===== config.mk =====
export PLATFORM = asap7
export DESIGN_NAME = ex_stage
export DESIGN_NICKNAME = d
export VERILOG_FILES = /design/src/rtl/ex_stage.sv
export SDC_FILE = /design/constraint.sdc
export NUM_CORES = 1
export LEC_CHECK = 0
export ABC_AREA = 1
export BUFFER_PORTS_ARGS = -buffer_cell BUFx2_ASAP7_75t_R
export CAP_MARGIN = 20
export CORE_MARGIN = 1
export CORE_UTILIZATION = 60
export CORNER = TC
export CTS_BUF_LIST = BUFx4_ASAP7_75t_R
export CTS_CLUSTER_DIAMETER = 25
export DETAILED_ROUTE_END_ITERATION = 8
export GPL_ROUTABILITY_DRIVEN = 1
export PLACE_DENSITY = 0.9
export SLEW_MARGIN = 20
export SYNTH_ARGS = -nofsm -noshare
export SYNTH_HDL_FRONTEND = slang
export SYNTH_SLANG_ARGS = --single-unit

===== constraint.sdc =====
# times in ps, capacitances in fF
create_clock -name clk -period 1020 [get_ports clk]
set_clock_uncertainty 10 [all_clocks]
set_input_delay 0 -clock clk [delete_from_list [all_inputs] [get_ports clk]]
set_output_delay 0 -clock clk [all_outputs]
set_load 2 [all_outputs]

===== src/rtl/ex_stage.sv =====
// RV32I execute stage: operand forwarding, ALU, branch resolution and the EX/MEM register.
// Define EX_MUL_EN to build the iterative 32-cycle shift-add multiplier for op 11.
module ex_stage (
    input  logic        clk,
    input  logic        reset,
    input  logic        stall,
    input  logic        id_ex_valid,
    input  logic        id_ex_reg_write,
    input  logic        id_ex_mem_write,
    input  logic        id_ex_mem_read,
    input  logic        id_ex_alu_src,
    input  logic        id_ex_branch,
    input  logic        id_ex_jal,
    input  logic        id_ex_jalr,
    input  logic [31:0] id_ex_pc,
    input  logic [31:0] id_ex_rs1_val,
    input  logic [31:0] id_ex_rs2_val,
    input  logic [31:0] id_ex_imm,
    input  logic [4:0]  id_ex_rs1,
    input  logic [4:0]  id_ex_rs2,
    input  logic [4:0]  id_ex_rd,
    input  logic [3:0]  id_ex_alu_op,
    input  logic [2:0]  id_ex_br_funct3,
    input  logic [31:0] mem_wb_result,
    input  logic [4:0]  mem_wb_rd,
    input  logic        mem_wb_reg_write,
    output logic [31:0] ex_mem_alu_result,
    output logic [31:0] ex_mem_reg2,
    output logic [4:0]  ex_mem_rd,
    output logic        ex_mem_reg_write,
    output logic        ex_mem_mem_write,
    output logic        ex_mem_mem_read,
    output logic        branch_taken,
    output logic [31:0] branch_target,
    output logic        ex_busy
);

    logic [31:0] res_q, reg2_q;
    logic [4:0]  rd_q;
    logic        rw_q, mw_q, mr_q;

    logic [31:0] fwd_a, fwd_b, op_b, alu_res, ex_res, mul_res;
    logic        br_cond, busy;

    // Loads sitting in EX/MEM have no data yet, so they are not a forwarding source.
    always_comb begin
        fwd_a = id_ex_rs1_val;
        if (id_ex_rs1 != 5'd0 && rw_q && !mr_q && rd_q == id_ex_rs1)
            fwd_a = res_q;
        else if (id_ex_rs1 != 5'd0 && mem_wb_reg_write && mem_wb_rd == id_ex_rs1)
            fwd_a = mem_wb_result;
    end

    always_comb begin
        fwd_b = id_ex_rs2_val;
        if (id_ex_rs2 != 5'd0 && rw_q && !mr_q && rd_q == id_ex_rs2)
            fwd_b = res_q;
        else if (id_ex_rs2 != 5'd0 && mem_wb_reg_write && mem_wb_rd == id_ex_rs2)
            fwd_b = mem_wb_result;
    end

    assign op_b = id_ex_alu_src ? id_ex_imm : fwd_b;

    always_comb begin
        alu_res = 32'd0;
        case (id_ex_alu_op)
            4'd0:    alu_res = fwd_a + op_b;
            4'd1:    alu_res = fwd_a - op_b;
            4'd2:    alu_res = fwd_a & op_b;
            4'd3:    alu_res = fwd_a | op_b;
            4'd4:    alu_res = fwd_a ^ op_b;
            4'd5:    alu_res = fwd_a << op_b[4:0];
            4'd6:    alu_res = fwd_a >> op_b[4:0];
            4'd7:    alu_res = $unsigned($signed(fwd_a) >>> op_b[4:0]);
            4'd8:    alu_res = {31'd0, $signed(fwd_a) < $signed(op_b)};
            4'd9:    alu_res = {31'd0, fwd_a < op_b};
            4'd10:   alu_res = op_b;
            4'd11:   alu_res = mul_res;
            default: alu_res = 32'd0;
        endcase
    end

    assign ex_res = (id_ex_jal || id_ex_jalr) ? id_ex_pc + 32'd4 : alu_res;

    always_comb begin
        br_cond = 1'b0;
        case (id_ex_br_funct3)
            3'b000:  br_cond = (fwd_a == fwd_b);
            3'b001:  br_cond = (fwd_a != fwd_b);
            3'b100:  br_cond = ($signed(fwd_a) < $signed(fwd_b));
            3'b101:  br_cond = ($signed(fwd_a) >= $signed(fwd_b));
            3'b110:  br_cond = (fwd_a < fwd_b);
            3'b111:  br_cond = (fwd_a >= fwd_b);
            default: br_cond = 1'b0;
        endcase
    end

    assign branch_target = id_ex_jalr ? ((fwd_a + id_ex_imm) & ~32'd1) : id_ex_pc + id_ex_imm;
    assign branch_taken  = ~reset & id_ex_valid & ~busy & ~stall &
                           (id_ex_jal | id_ex_jalr | (id_ex_branch & br_cond));

`ifdef EX_MUL_EN
    typedef enum logic [1:0] {IDLE, BUSY, DONE} mul_state_e;
    mul_state_e  state_q, state_d;
    logic [31:0] mcand_q, mplier_q, acc_q;
    logic [4:0]  cnt_q;
    logic        mul_req, busy_raw;

    assign mul_req = id_ex_valid && id_ex_alu_op == 4'd11;

    always_ff @(posedge clk or posedge reset) begin
        if (reset) state_q <= IDLE;
        else       state_q <= state_d;
    end

    always_comb begin
        state_d = state_q;
        case (state_q)
            IDLE:    if (mul_req) state_d = BUSY;
            BUSY:    if (cnt_q == 5'd31) state_d = DONE;
            DONE:    if (!stall) state_d = IDLE;
            default: state_d = IDLE;
        endcase
    end

    always_comb begin
        busy_raw = 1'b0;
        case (state_q)
            IDLE:    busy_raw = mul_req;
            BUSY:    busy_raw = 1'b1;
            default: busy_raw = 1'b0;
        endcase
    end

    always_ff @(posedge clk or posedge reset) begin
        if (reset) begin
            mcand_q  <= 32'd0;
            mplier_q <= 32'd0;
            acc_q    <= 32'd0;
            cnt_q    <= 5'd0;
        end else if (state_q == IDLE && mul_req) begin
            mcand_q  <= fwd_a;
            mplier_q <= op_b;
            acc_q    <= 32'd0;
            cnt_q    <= 5'd0;
        end else if (state_q == BUSY) begin
            if (mplier_q[0]) acc_q <= acc_q + mcand_q;
            mcand_q  <= mcand_q << 1;
            mplier_q <= mplier_q >> 1;
            cnt_q    <= cnt_q + 5'd1;
        end
    end

    assign busy    = ~reset & busy_raw;
    assign mul_res = acc_q;
`else
    assign busy    = 1'b0;
    assign mul_res = 32'd0;
`endif

    assign ex_busy = busy;

    // A busy cycle inserts a bubble: controls cleared, data fields left as they were.
    always_ff @(posedge clk or posedge reset) begin
        if (reset) begin
            res_q  <= 32'd0;
            reg2_q <= 32'd0;
            rd_q   <= 5'd0;
            rw_q   <= 1'b0;
            mw_q   <= 1'b0;
            mr_q   <= 1'b0;
        end else if (!stall) begin
            if (busy) begin
                rw_q <= 1'b0;
                mw_q <= 1'b0;
                mr_q <= 1'b0;
            end else begin
                res_q  <= ex_res;
                reg2_q <= fwd_b;
                rd_q   <= id_ex_rd;
                rw_q   <= id_ex_valid & id_ex_reg_write;
                mw_q   <= id_ex_valid & id_ex_mem_write;
                mr_q   <= id_ex_valid & id_ex_mem_read;
            end
        end
    end

    assign ex_mem_alu_result = res_q;
    assign ex_mem_reg2       = reg2_q;
    assign ex_mem_rd         = rd_q;
    assign ex_mem_reg_write  = rw_q;
    assign ex_mem_mem_write  = mw_q;
    assign ex_mem_mem_read   = mr_q;

endmodule


# Word level (Yosys, flattened, before mapping)
# Cells that the tools add are included.
# Widths: inputs -> output; s select.
dict set report op_classes {
  n_mul 0
  add_sub_neg 5
  n_lt_le_gt_ge 6
  muxes 9
  reduce_logical 16
  div_mod_pow 0
  shift 3
  n_bitwise 14
  eq_ne 21
}
# operator n
set ops {}
lappend ops {{$pmux 32 s11} 1}
lappend ops {{$mux 32} 7}
lappend ops {{$lt 32x32->1} 4}
lappend ops {{$add 32x32->32} 3}
lappend ops {{$ge 32x32->1} 2}
lappend ops {{$add 32x3->32 const B} 1}
lappend ops {{$and 32x32->32} 1}
lappend ops {{$eq 32x32->1} 1}
lappend ops {{$ne 32x32->1} 1}
lappend ops {{$or 32x32->32} 1}
lappend ops {{$shl 32x5->32} 1}
lappend ops {{$shr 32x5->32} 1}
lappend ops {{$sshr 32x5->32} 1}
lappend ops {{$sub 32x32->32} 1}
lappend ops {{$xor 32x32->32} 1}
lappend ops {{$eq 5x5->1} 4}
lappend ops {{$eq 4x3->1 const B} 4}
lappend ops {{$eq 3x3->1 const B} 4}
lappend ops {{$eq 4x4->1 const B} 3}
lappend ops {{$logic_and 1x1->1} 10}
lappend ops {{$reduce_bool 5->1} 2}
lappend ops {{$eq 4x2->1 const B} 2}
lappend ops {{$and 1x1->1} 7}
lappend ops {{$pmux 1 s6} 1}
lappend ops {{8 further kinds} 10}
dict set report word_totals {
  wordCells 80
  output_inout_bits 106
  rom_bits 0
  memories 0
  ff_bits 72
  ram_bits 0
  latchBits 0
}

# Longest topological paths before layout
# Gate-level depths: netlist of the first run.
dict set report logic_depth {
  depth_word 10
  ltp_mapped 26
  mapped_depth_nobuf 24
}

# Worst setup path after synthesis of the first run
# OpenSTA, ideal clock, no wires.
dict set report synth_timing {
  kind {reg-to-reg}
  from {register rd_q[4] (netlist: ex_mem_rd[4])}
  to {register res_q[24] (netlist: ex_mem_alu_result[24])}
  n_path_buf 3
  setup_time_ps 23.6
  required_ps 986.4
  period_less_slack_ps 667.9
  setup_slack_ps 352.1
  path_stages_with_launch 25
  arrival_ps 634.4
  cell_sequence {DFFASRHQNx1 > INVx3 > NAND2x1 > NAND3x1 > NOR2x1 > NAND2x2 > BUFx4f > OAI21x1 > AOI21x1 > NOR2x1 > INVx2 > BUFx2 > BUFx2 > FAx1 > INVx1 > OAI21x1 > AOI21x1 > NAND2x1 > AOI21x1 > NOR2x1 > OAI21x1 > AO21x1 > XOR2x1 > AOI21x1 > OAI21x1}
}
dict set report synth_between {
  elab_chain_len 7
  word_cells_on_any_way 17
  classes_between {2 x add/sub; 2 x eq/ne; 3 x shift; 5 x mux; 3 x bitwise; 2 x reduce/logical}
}
# element line
set synth_rtl {}
lappend synth_rtl {{start: declaration} 39} ;# logic [4:0] rd_q;
lappend synth_rtl {{start signal: assignment} 180} ;# rd_q <= id_ex_rd;
lappend synth_rtl {{$eq 5x5->1} 56} ;# if (id_ex_rs2 != 5'd0 && rw_q && !mr_q && rd_q == id_ex_rs2)
lappend synth_rtl {{$logic_and 1x1->1} 56}
lappend synth_rtl {{$mux 32} 56}
lappend synth_rtl {{$mux 32} 62} ;# assign op_b = id_ex_alu_src ? id_ex_imm : fwd_b;
lappend synth_rtl {{$add 32x32->32 (tied with other cells)} 67} ;# 4'd0: alu_res = fwd_a + op_b;
lappend synth_rtl {{$pmux 32 s11 *} 66} ;# case (id_ex_alu_op)
lappend synth_rtl {{$mux 32 *} 83} ;# assign ex_res = (id_ex_jal || id_ex_jalr) ? id_ex_pc + 32'd4 : alu_res;
lappend synth_rtl {{end signal: assignment} 178} ;# res_q <= ex_res;
lappend synth_rtl {{end: declaration} 38} ;# logic [31:0] res_q, reg2_q;
# Every way passes the cells marked *; elsewhere a longest branch is shown, timed or not.
# A chain may end at the register's enable or synchronous reset.

# Worst setup path in the final report of the first run
dict set report layout_timing {
  from {register rd_q[1] (netlist: ex_mem_rd[1])}
  to {register res_q[0] (netlist: ex_mem_alu_result[0])}
}
dict set report layout_between {
  elab_chain_len 7
  word_cells_on_any_way 19
  classes_between {2 x add/sub; 2 x order compare; 2 x eq/ne; 3 x shift; 5 x mux; 3 x bitwise; 2 x reduce/logical}
}
# element line
set layout_rtl {}
lappend layout_rtl {{$eq 5x5->1} 56}
lappend layout_rtl {{$logic_and 1x1->1} 56}
lappend layout_rtl {{$mux 32} 56}
lappend layout_rtl {{$mux 32} 62}
lappend layout_rtl {{$add 32x32->32 (tied with other cells)} 67}
lappend layout_rtl {{$pmux 32 s11 *} 66}
lappend layout_rtl {{$mux 32 *} 83}
# Marked as above.

==> results.cfg, run 1 <==
[status]
status = completed

[worst_setup_path]
cpLargestDelayFamily = simple AND/OR/NAND/NOR gates
worstPathRequired_ps = 1081
rrSetupSlack_ps = 134
critPathSlowestCell = NOR2x1
end_kind = register
path_class = reg -> reg
rr_worst_depth = 19
arrival_ps = 948
r2r-start = ex_mem_rd[1]
critPathLaunchType = register
crit_path_max_incr_delay_ps = 107
cp_num_buf_inv = 5
cp_max_fo = 35
r2r-end = ex_mem_alu_result[0]
worst_path_most_repeated_cell = OAI21x1
path_cells = XOR2x2 -> NAND2x1 -> NOR2x1 -> NAND2x2 -> INVx5 -> NAND2x1 -> OAI21x1 -> OAI21x1 -> BUFx3 -> NOR2x1 -> INVx1 -> OA21x2 -> NAND2x1 -> NOR3x1 -> OAI21x1 -> AOI21x1 -> BUFx2 -> OAI21x1 -> BUFx2

[yosys]
ys.flop_type = DFFASRHQNx1
synth-seq-cells = 72
synthesis.area_um2 = 364
synth_cell_types = 44
syn_avg_cell_area_um2 = 0.0996
synth_cells = 3658
yosysSeqAreaShare_pct = 7.49
yosysWarnings = 1
synthArstFlopShare_pct = 100

[timing]
relSlewSlack_pct = 23.4
hold_violations = 0
finalCritPeriodShare_pct = 86.9
worst_pin_slew_ps = 245
finalSetupViolCount = 0
slew_viol_final = 0
fmax_mhz = 1130
period_needed_ps = 886
setup_tns_ps = 0
rsz0062_at_grt = false

[die]
die-area_um2 = 710
start_util_pct = 61.0
die_h_um = 26.6
core-area_um2 = 597
die-width_um = 26.6
fp-row-count = 90
ios = 305

[pwr]
p_seq_share_pct = 11.8
switchingPower_uw = 425
p_sw_share_pct = 56.5
p_per_area_nw_per_um2 = 1890
combPwrFrac_pct = 80.0
ir_drop_mv = 0.786
p_leak_nw = 305
power_frac_clock_pct = 8.2
internal_power_uw = 327

[detailed_routing]
detailroute.via_count = 36687
drt_iter0_drc = 950
first_pass_iters = 4
wire_per_inst_um = 3.07
drt_wl_total_um = 13100
via_per_inst = 8.62
ant_nets = 0
drc = 0

[cts]
post-cts-setup-buffers = 0
insertion_delay_ps = 75
numClockSinks = 72
path_clk_slew_ps = 32
cts_tree = built
cts_buffers = 9
cts_buffer_depth = 2
cts_resized = 0
cts-root-buf = BUFx4
h-tree-depth = 3
holdBufCountCts = 142

[hold_path]
hold_class = in -> reg
min_from = id_ex_pc[6]
worstHoldEndpoint = ex_mem_alu_result[7]
worstHoldPathCells = 6

[placement]
gp_congestion = 0.728
placedCellCount = 4097
numPortBuffers = 303
hpwl_um = 10200

[grt]
overflow = 0
grt_use_total_pct = 21.4
grt_max_degree = 71
grt_pass1_vias = 32378
grt_pass1_wl_um = 18600

[layout]
area_growth_pct = 9.46
final_cells = 4258
final_common_cell = INVx1
final_util_pct = 66.8
diodes = 0
drive_gt1_share_pct = 29.6
layout_common_cells = INVx1 (478), NOR2x1 (470), BUFx2 (447), NAND2x1 (427), OAI21x1 (406)
final_nets = 4276

[flow_run]
drv_cap = 0
## synthesized netlist by cell type, drive strengths merged, types with 3 or more instances
cell type,n,area (µm²)
OR2,18,1.57
AND5,3,0.350
BUF,138,10.7
AO22,9,1.18
XNOR2,34,5.45
FA,4,0.816
AND2,301,26.3
NAND3,27,4.33
NOR2,476,42.0
OAI22,25,3.65
AOI21,355,41.4
NOR3,11,1.76
OR4,3,0.306
OR3,27,2.36
OA21,168,17.1
AOI221,3,0.612
INV,499,22.1
AO221,7,1.02
AND4,10,1.02
OAI21,406,47.4
NAND2,432,38.1
AOI211,8,1.40
DFFASRHQN,72,27.3
AND3,77,6.74
XOR2,141,22.6
AO21,368,32.2
MAJ,20,2.62
AO32,4,0.467
OA211,7,0.816
## tightest hold or removal path: stages
cell	delay, ps
BUFx2	16
BUFx2	23
AO21x1	23
NAND2x1	13
AO21x1	21
OAI21x1	9
## per-stage QoR
step | hold WS (ps) | cell area [µm²] | power, mW | worst slack, ps
global placement | 13.6 | 386 | 0.653 | 218
CTS | 0.0418 | 398 | 0.727 | 195
global route | 0.177 | 399 | 0.763 | 143
finish | 1.40 | 399 | 0.752 | 134
floorplan | -3.26 | 367 | 0.555 | 352
detailed placement | 13.6 | 386 | 0.659 | 206
## sequential cells by signal, summed over array words and instances, names as in the netlist
signal and count:
ex_mem_reg2 32, ex_mem_reg_write 1, ex_mem_mem_read 1, ex_mem_alu_result 32
ex_mem_rd 5, ex_mem_mem_write 1
## worst max path at each step
stage	start	end	slack, ps	depth (start not counted)
floorplan	ex_mem_rd[4]	ex_mem_alu_result[24]	352	24
global placement	ex_mem_rd[0]	ex_mem_alu_result[13]	218	19
detailed placement	ex_mem_rd[4]	ex_mem_alu_result[13]	206	20
CTS	ex_mem_rd[4]	ex_mem_alu_result[25]	195	21
global route	ex_mem_rd[1]	ex_mem_alu_result[0]	143	19
finish	ex_mem_rd[1]	ex_mem_alu_result[0]	134	19
## cell type report
type	count	area [µm²]
Tap cell	180	5.25
Clock inverter	6	0.539
Multi-Input combinational cell	2947	304
Inverter	499	22.2
Tie cell	73	3.19
Fill cell	2668	198
Clock buffer	10	1.02
Sequential cell	72	27.3
Timing Repair Buffer	471	35.2
## routing by layer
metal | routed length, µm | up-vias | global-route usage [%]
M7 | 42 | - | 0.569
M3 | 5910 | 4574 | 41.9
M6 | 137 | 19 | 0.942
M4 | 3050 | 910 | 13.8
M1 | - | 12726 | -
M2 | 3060 | 18355 | 40.3
M5 | 890 | 103 | 8.66
## power by group through the flow
stage | registers (mW) | clock network, mW | logic, mW
CTS | 0.0880 | 0.0576 | 0.581
floorplan | 0.0867 | 0 | 0.468
global placement | 0.0898 | 0 | 0.563
global route | 0.0890 | 0.0613 | 0.612
detailed placement | 0.0900 | 0 | 0.569
finish | 0.0889 | 0.0618 | 0.601
## cell families after synthesis
| family | Yosys count | synth area share (%) |
|---|---|---|
| DFF | 72 | 7.49 |
| and+or+nand+nor | 1385 | 34.3 |
| adders and majority gates | 24 | 0.945 |
| buffers and inverters | 637 | 9.01 |
| xor gates and xnor gates | 175 | 7.71 |
| AOI/OAI and AO/OA | 1363 | 40.5 |
| other | 2 | 0.0240 |
No activity file was read; power rests on OpenSTA's default activity.
==> run 2, diff against run 1 <==
- PLACE_DENSITY: 0.9 -> 0.83
==> run 2 against run 1 <==
Compared with the run above:
- design area increased by 0.18%
- wire length is 2.9% lower
- combinational power fell by 0.7%
- critical path depth up 1
- die area is the same
- first-iteration DRC count is 2.4% higher
- count of clock-buffer cells in the layout unchanged
- critical path type unchanged
- largest power group unchanged
==> results.cfg, run 2 (same netlist as run 1, synthesis figures left out) <==
[status]
status = completed

[detailed_routing]
first_pass_iters = 6
detailroute.via_count = 35557
wl_m2_um = 3320
drc = 0
dr_wl_m3_um = 5860
wl_m4_um = 2750
drt_iter0_drc = 973
wire_per_inst_um = 2.98
ant_nets = 0
via_per_inst = 8.33
drt_wl_total_um = 12700

[timing]
fmax_mhz = 1200
slew_viol_final = 0
finalCritPeriodShare_pct = 81.8
relSlewSlack_pct = 16.6
period_needed_ps = 834
finalSetupViolCount = 0
worst_pin_slew_ps = 267
fin_hold_ws_ps = 1.49
setup_tns_ps = 0
hold_violations = 0
rsz0062_at_grt = false

[cts]
numClockSinks = 72
cts_resized = 0
cts_buffer_depth = 2
holdBufCountCts = 152
cts-root-buf = BUFx4
insertion_delay_ps = 74
h-tree-depth = 3
cts_tree = built
cts_buffers = 9
post-cts-setup-buffers = 0
path_clk_slew_ps = 30

[worst_setup_path]
cp_max_fo = 33
worstPathRequired_ps = 1068
arrival_ps = 882
critPathLaunchType = register
end_kind = register
path_class = reg -> reg

[layout]
final_cells = 4268
nFillCells = 3217
diodes = 0
area_growth_pct = 9.65
drive_gt1_share_pct = 29.8
final_common_cell = INVx1
final_nets = 4286
final_area_um2 = 399
layout_common_cells = INVx1 (478), NOR2x1 (470), BUFx2 (456), NAND2x1 (427), OAI21x1 (406)

[grt]
grt_pass1_vias = 31239
overflow = 0
grt_pass1_wl_um = 18100
grt_max_degree = 73
grt_use_total_pct = 20.9

[pwr]
p_leak_nw = 305
ir_drop_mv = 0.756
p_per_area_nw_per_um2 = 1870
power.total_uw = 746

[die]
start_util_pct = 61.0
ios = 305
core-area_um2 = 597
die-width_um = 26.6
fp-row-count = 90
die-area_um2 = 710
die_h_um = 26.6

[placement]
numPortBuffers = 303
placedCellCount = 4099
dpl-instance-area_um2 = 387
hpwl_um = 10300
gp_congestion = 0.730

[flow_run]
drv_cap = 0

[hold_path]
hold_class = in -> reg
-- run 2: cell types whose count changed in the layout (fill, tap and decap cells not counted) --
cell / delta
BUFx2: +9
BUFx16f: -1
BUFx3: +2
INVx2: +1
INVx4: +1
INVx5: -2
INVx3: -1
CKINVDCx5p33: +1
-- run 2: per-layer routing --
metal	part of all wire [%]	up-vias	track usage, %
M1	-	12745	-
M2	26	18304	40.9
M3	46	3804	41.3
M4	22	641	12.9
M5	5.6	57	7.36
M6	0.42	6	0.343
M7	0.10	-	0.190
-- run 2: worst paths after layout --
check	startpoint	endpoint	slack [ps]	cells past startpoint
max	ex_mem_rd[4]	ex_mem_alu_result[0]	186	20
min	id_ex_pc[19]	ex_mem_alu_result[21]	1	5
max reg2reg	ex_mem_rd[4]	ex_mem_alu_result[0]	186	20
min in group asynchronous	reset	ex_mem_reg2[17]	10	6
min reg2reg	ex_mem_reg2[17]	ex_mem_reg2[17]	60	2
max in group asynchronous	reset	ex_mem_reg2[28]	938	6
-- run 2: where the power goes --
group	total, mW	switching (mW)	internal (mW)	leakage, nW
Clock	0.0594	0.0389	0.0205	1.80
Combinational	0.597	0.367	0.229	291
Sequential	0.0892	0.0119	0.0773	12.6
Total	0.746	0.418	0.327	305
-- run 2: stage by stage --
step	util, %	setup slack [ps]
2_1_floorplan	-	352
3_3_place_gp	64.7	264
3_5_place_dp	64.7	252
4_1_cts	66.9	214
5_1_grt	66.9	178
6_report	66.9	186
-- run 2: worst max-delay path, cell delays in order, from the launching register on --
cell and delay [ps]:
DFFASRHQNx1 84, INVx3 20, NAND2x1 13, NAND3x1 16, NOR2x1 19, NAND2x2 70
BUFx3 78, OAI21x1 25, OAI21x1 31, OAI21x1 28, BUFx3 58, NOR2x1 107
INVx1 67, OA21x2 42, NAND2x1 16, NOR3x1 19, OAI21x1 12, AOI21x1 11
BUFx2 20, OAI21x1 11, BUFx2 19
-- run 2: cell type report --
type                    count  area (µm²)  area share, %
clock buffers              10        1.02          0.256
flip-flops and latches     72        27.3           6.83
clock inverters             6       0.729          0.183
multi-input cells        2947         304           76.1
well taps                 180        5.25           1.31
tie cells                  73        3.19          0.799
inverters                 499        22.2           5.56
repair buffers            481        35.7           8.93
==> run 3, diff against run 2 <==
- ABC_AREA: 1 -> 0
- clock period: 1020 -> 841 ps (I/O delays scaled with it)
==> run 3 against run 2 <==
Compared with the run above:
- sequential power up 22%
- utilization shrank 0.71 points
- count of clock-buffer cells in the layout shrank 1
- die area decreased by 6.0%
- sequential share of layout area increased by 0.56 points
- sequential cell count is the same
- critical path type is now reg -> out
- worst hold slack better by 1.7 ps
==> results.cfg, run 3 <==
[layout]
area_growth_pct = 8.41
nFillCells = 2708
final_common_cell = BUFx2
multi_input_area_um2 = 285
layout_common_cells = BUFx2 (473), AO21x1 (349), AND2x2 (264), OA21x2 (195), AND3x1 (187)
diodes = 0
drive_gt1_share_pct = 51.0
regArea_um2 = 27.3
final_nets = 3567

[placement]
gp_congestion = 0.762
place_ws_ps = 79.5
hpwl_um = 9710
numPortBuffers = 303

[timing]
period_needed_ps = 827
worst_pin_slew_ps = 250
slew_viol_final = 0
worst_slack_ps = 13.8
finalCritPeriodShare_pct = 98.4
fmax_mhz = 1210
finalSetupViolCount = 0
rsz0062_at_grt = false
hold_violations = 0
relSlewSlack_pct = 21.9
setup_tns_ps = 0
fin_hold_ws_ps = 3.16

[die]
die-area_um2 = 667
die_h_um = 25.8
ios = 305
core-area_um2 = 558
fp-row-count = 87
start_util_pct = 61.1
die-width_um = 25.8

[yosys]
synth_most_common_cell = AO21x1
yosysWarnings = 1
yosysSeqAreaShare_pct = 8.01
syn_avg_cell_area_um2 = 0.113
synth-seq-cells = 72
synth_top_area_share_pct = 8.99
synthAdderAreaFrac_pct = 6.17
synthesis.area_um2 = 341
synthTopCellsByCount = AO21x1 (350), AND2x2 (264), BUFx2 (208)
ys.flop_type = DFFASRHQNx1
synth_compound_area_share_pct = 37.5
synth_xor_area_share_pct = 13.0
synthArstFlopShare_pct = 100
synth_comb_area_leader = compound AO/OA/AOI/OAI gates
synth-simple-area-share_pct = 27.0
synth_cells = 3018
synthTopCellsByArea = AO21x1 (9.0%), XNOR2x2 (8.1%), DFFASRHQNx1 (8.0%)
synth_cell_types = 57
yosysTopAreaCell = AO21x1

[worst_setup_path]
rrSetupSlack_ps = 44
arrival_ps = 817
worstPathRequired_ps = 831
r2r-end = ex_mem_alu_result[28]
path_class = reg -> out
rr_worst_depth = 20
cp_max_fo = 28
critPathLaunchType = register
end_kind = primary output
r2r-start = ex_mem_rd[1]

[grt]
grt_use_total_pct = 21.7
overflow = 0
grt_pass1_vias = 29985
grt_pass1_wl_um = 17800
grt_max_degree = 81

[hold_path]
hold_class = in -> reg
min_from = id_ex_rs2_val[29]
worstHoldPathCells = 5
worstHoldEndpoint = ex_mem_reg2[29]

[detailed_routing]
ant_nets = 0
via_per_inst = 9.67
detailroute.via_count = 34261
drt_iter0_drc = 1224
drc = 0
top_layer = M7
drt_wl_total_um = 12700
wl_m2_um = 3210
dr_wl_m3_um = 5510
wl_m4_um = 2640
wire_per_inst_um = 3.58
first_pass_iters = 5

[pwr]
ir_drop_mv = 1.06
power.total_uw = 887
p_per_area_nw_per_um2 = 2400
p_leak_nw = 283

[cts]
cts_buffer_depth = 2
path_clk_slew_ps = 31
cts_tree = built
h-tree-depth = 3
insertion_delay_ps = 80
numClockSinks = 72
cts-root-buf = BUFx4
cts_buffers = 9

[status]
status = completed

[flow_run]
drv_cap = 0
[run 3: changes by cell type after synthesis, moves of 88 or more]
cell	before	now
NOR2x1	470	94
OAI21x1	406	86
INVx1	483	174
NAND2x1	427	121
AOI21x1	355	71
XNOR2x2	34	173
MAJx2	20	154
OR3x1	27	159
AND3x1	77	187
OA211x2	7	99
BUFx2	120	208
[run 3: cells by family after synthesis]
| logic type | count (synthesis) |
|---|---|
| flops | 72 |
| other cells | 2 |
| buf+inv | 431 |
| fa+ha+maj | 158 |
| simple gates | 1007 |
| xor+xnor | 275 |
| compound gates | 1073 |
[run 3: critical path: stages (launching register included)]
cell and delay, ps:
DFFASRHQNx1 77, XOR2x2 40, AND3x1 51, BUFx4f 55, AND3x1 44, AO31x2 57
XNOR2x2 47, OA211x2 37, AO21x1 27, AO21x1 26, AO21x1 29, AO21x1 36
AO32x1 46, OR4x1 41, AO21x1 23, OA211x2 39, XNOR2x1 21, BUFx2 23
[run 3: worst max path at each step]
stage / startpoint / endpoint / cells past startpoint
global placement: ex_mem_rd[3] / ex_mem_alu_result[30] / 20
detailed placement: ex_mem_rd[3] / ex_mem_alu_result[30] / 20
global route: ex_mem_rd[3] / branch_target[29] / 17
finish: ex_mem_rd[3] / branch_target[29] / 17
floorplan: ex_mem_rd[3] / ex_mem_alu_result[28] / 21
CTS: ex_mem_rd[2] / branch_target[29] / 17
[run 3: repair_timing]
| action | in CTS | in global routing |
|---|---|---|
| setup buffers | 0 | 0 |
| endpoints found under the setup margin | 0 | 1 |
| resized for setup | 0 | 5 |
| hold buffers | 165 | 6 |
| hold endpoints to repair | 102 | 5 |
[run 3: final cells by class]
cell class	count	share of cell area, %
Tie cell	73	0.864
Multi-Input combinational cell	2513	77.1
Sequential cell	72	7.39
Clock buffer	9	0.249
Tap cell	174	1.37
Timing Repair Buffer	520	10.6
Clock inverter	7	0.316
Inverter	175	2.08
[run 3: stage by stage]
step | instance area [µm²] | std cells | util, %
floorplan | 344 | 3089 | -
global placement | 355 | 3356 | 63.6
detailed placement | 355 | 3356 | 63.6
CTS | 369 | 3537 | 66.1
global route | 369 | 3543 | 66.2
finish | 369 | 3543 | 66.2
[run 3: per-layer routing]
layer,vias to the layer above,track usage (%)
M2,17395,43.5
M6,4,0.205
M7,-,0.150
M1,11467,-
M5,49,13.0
M3,4508,40.1
M4,838,10.8
[run 3: where the power goes]
group	switching (mW)	leakage [nW]	internal (mW)	total (mW)
combinational	0.364	268	0.337	0.701
clock	0.0513	2.02	0.0249	0.0761
sequential	0.0155	12.5	0.0937	0.109
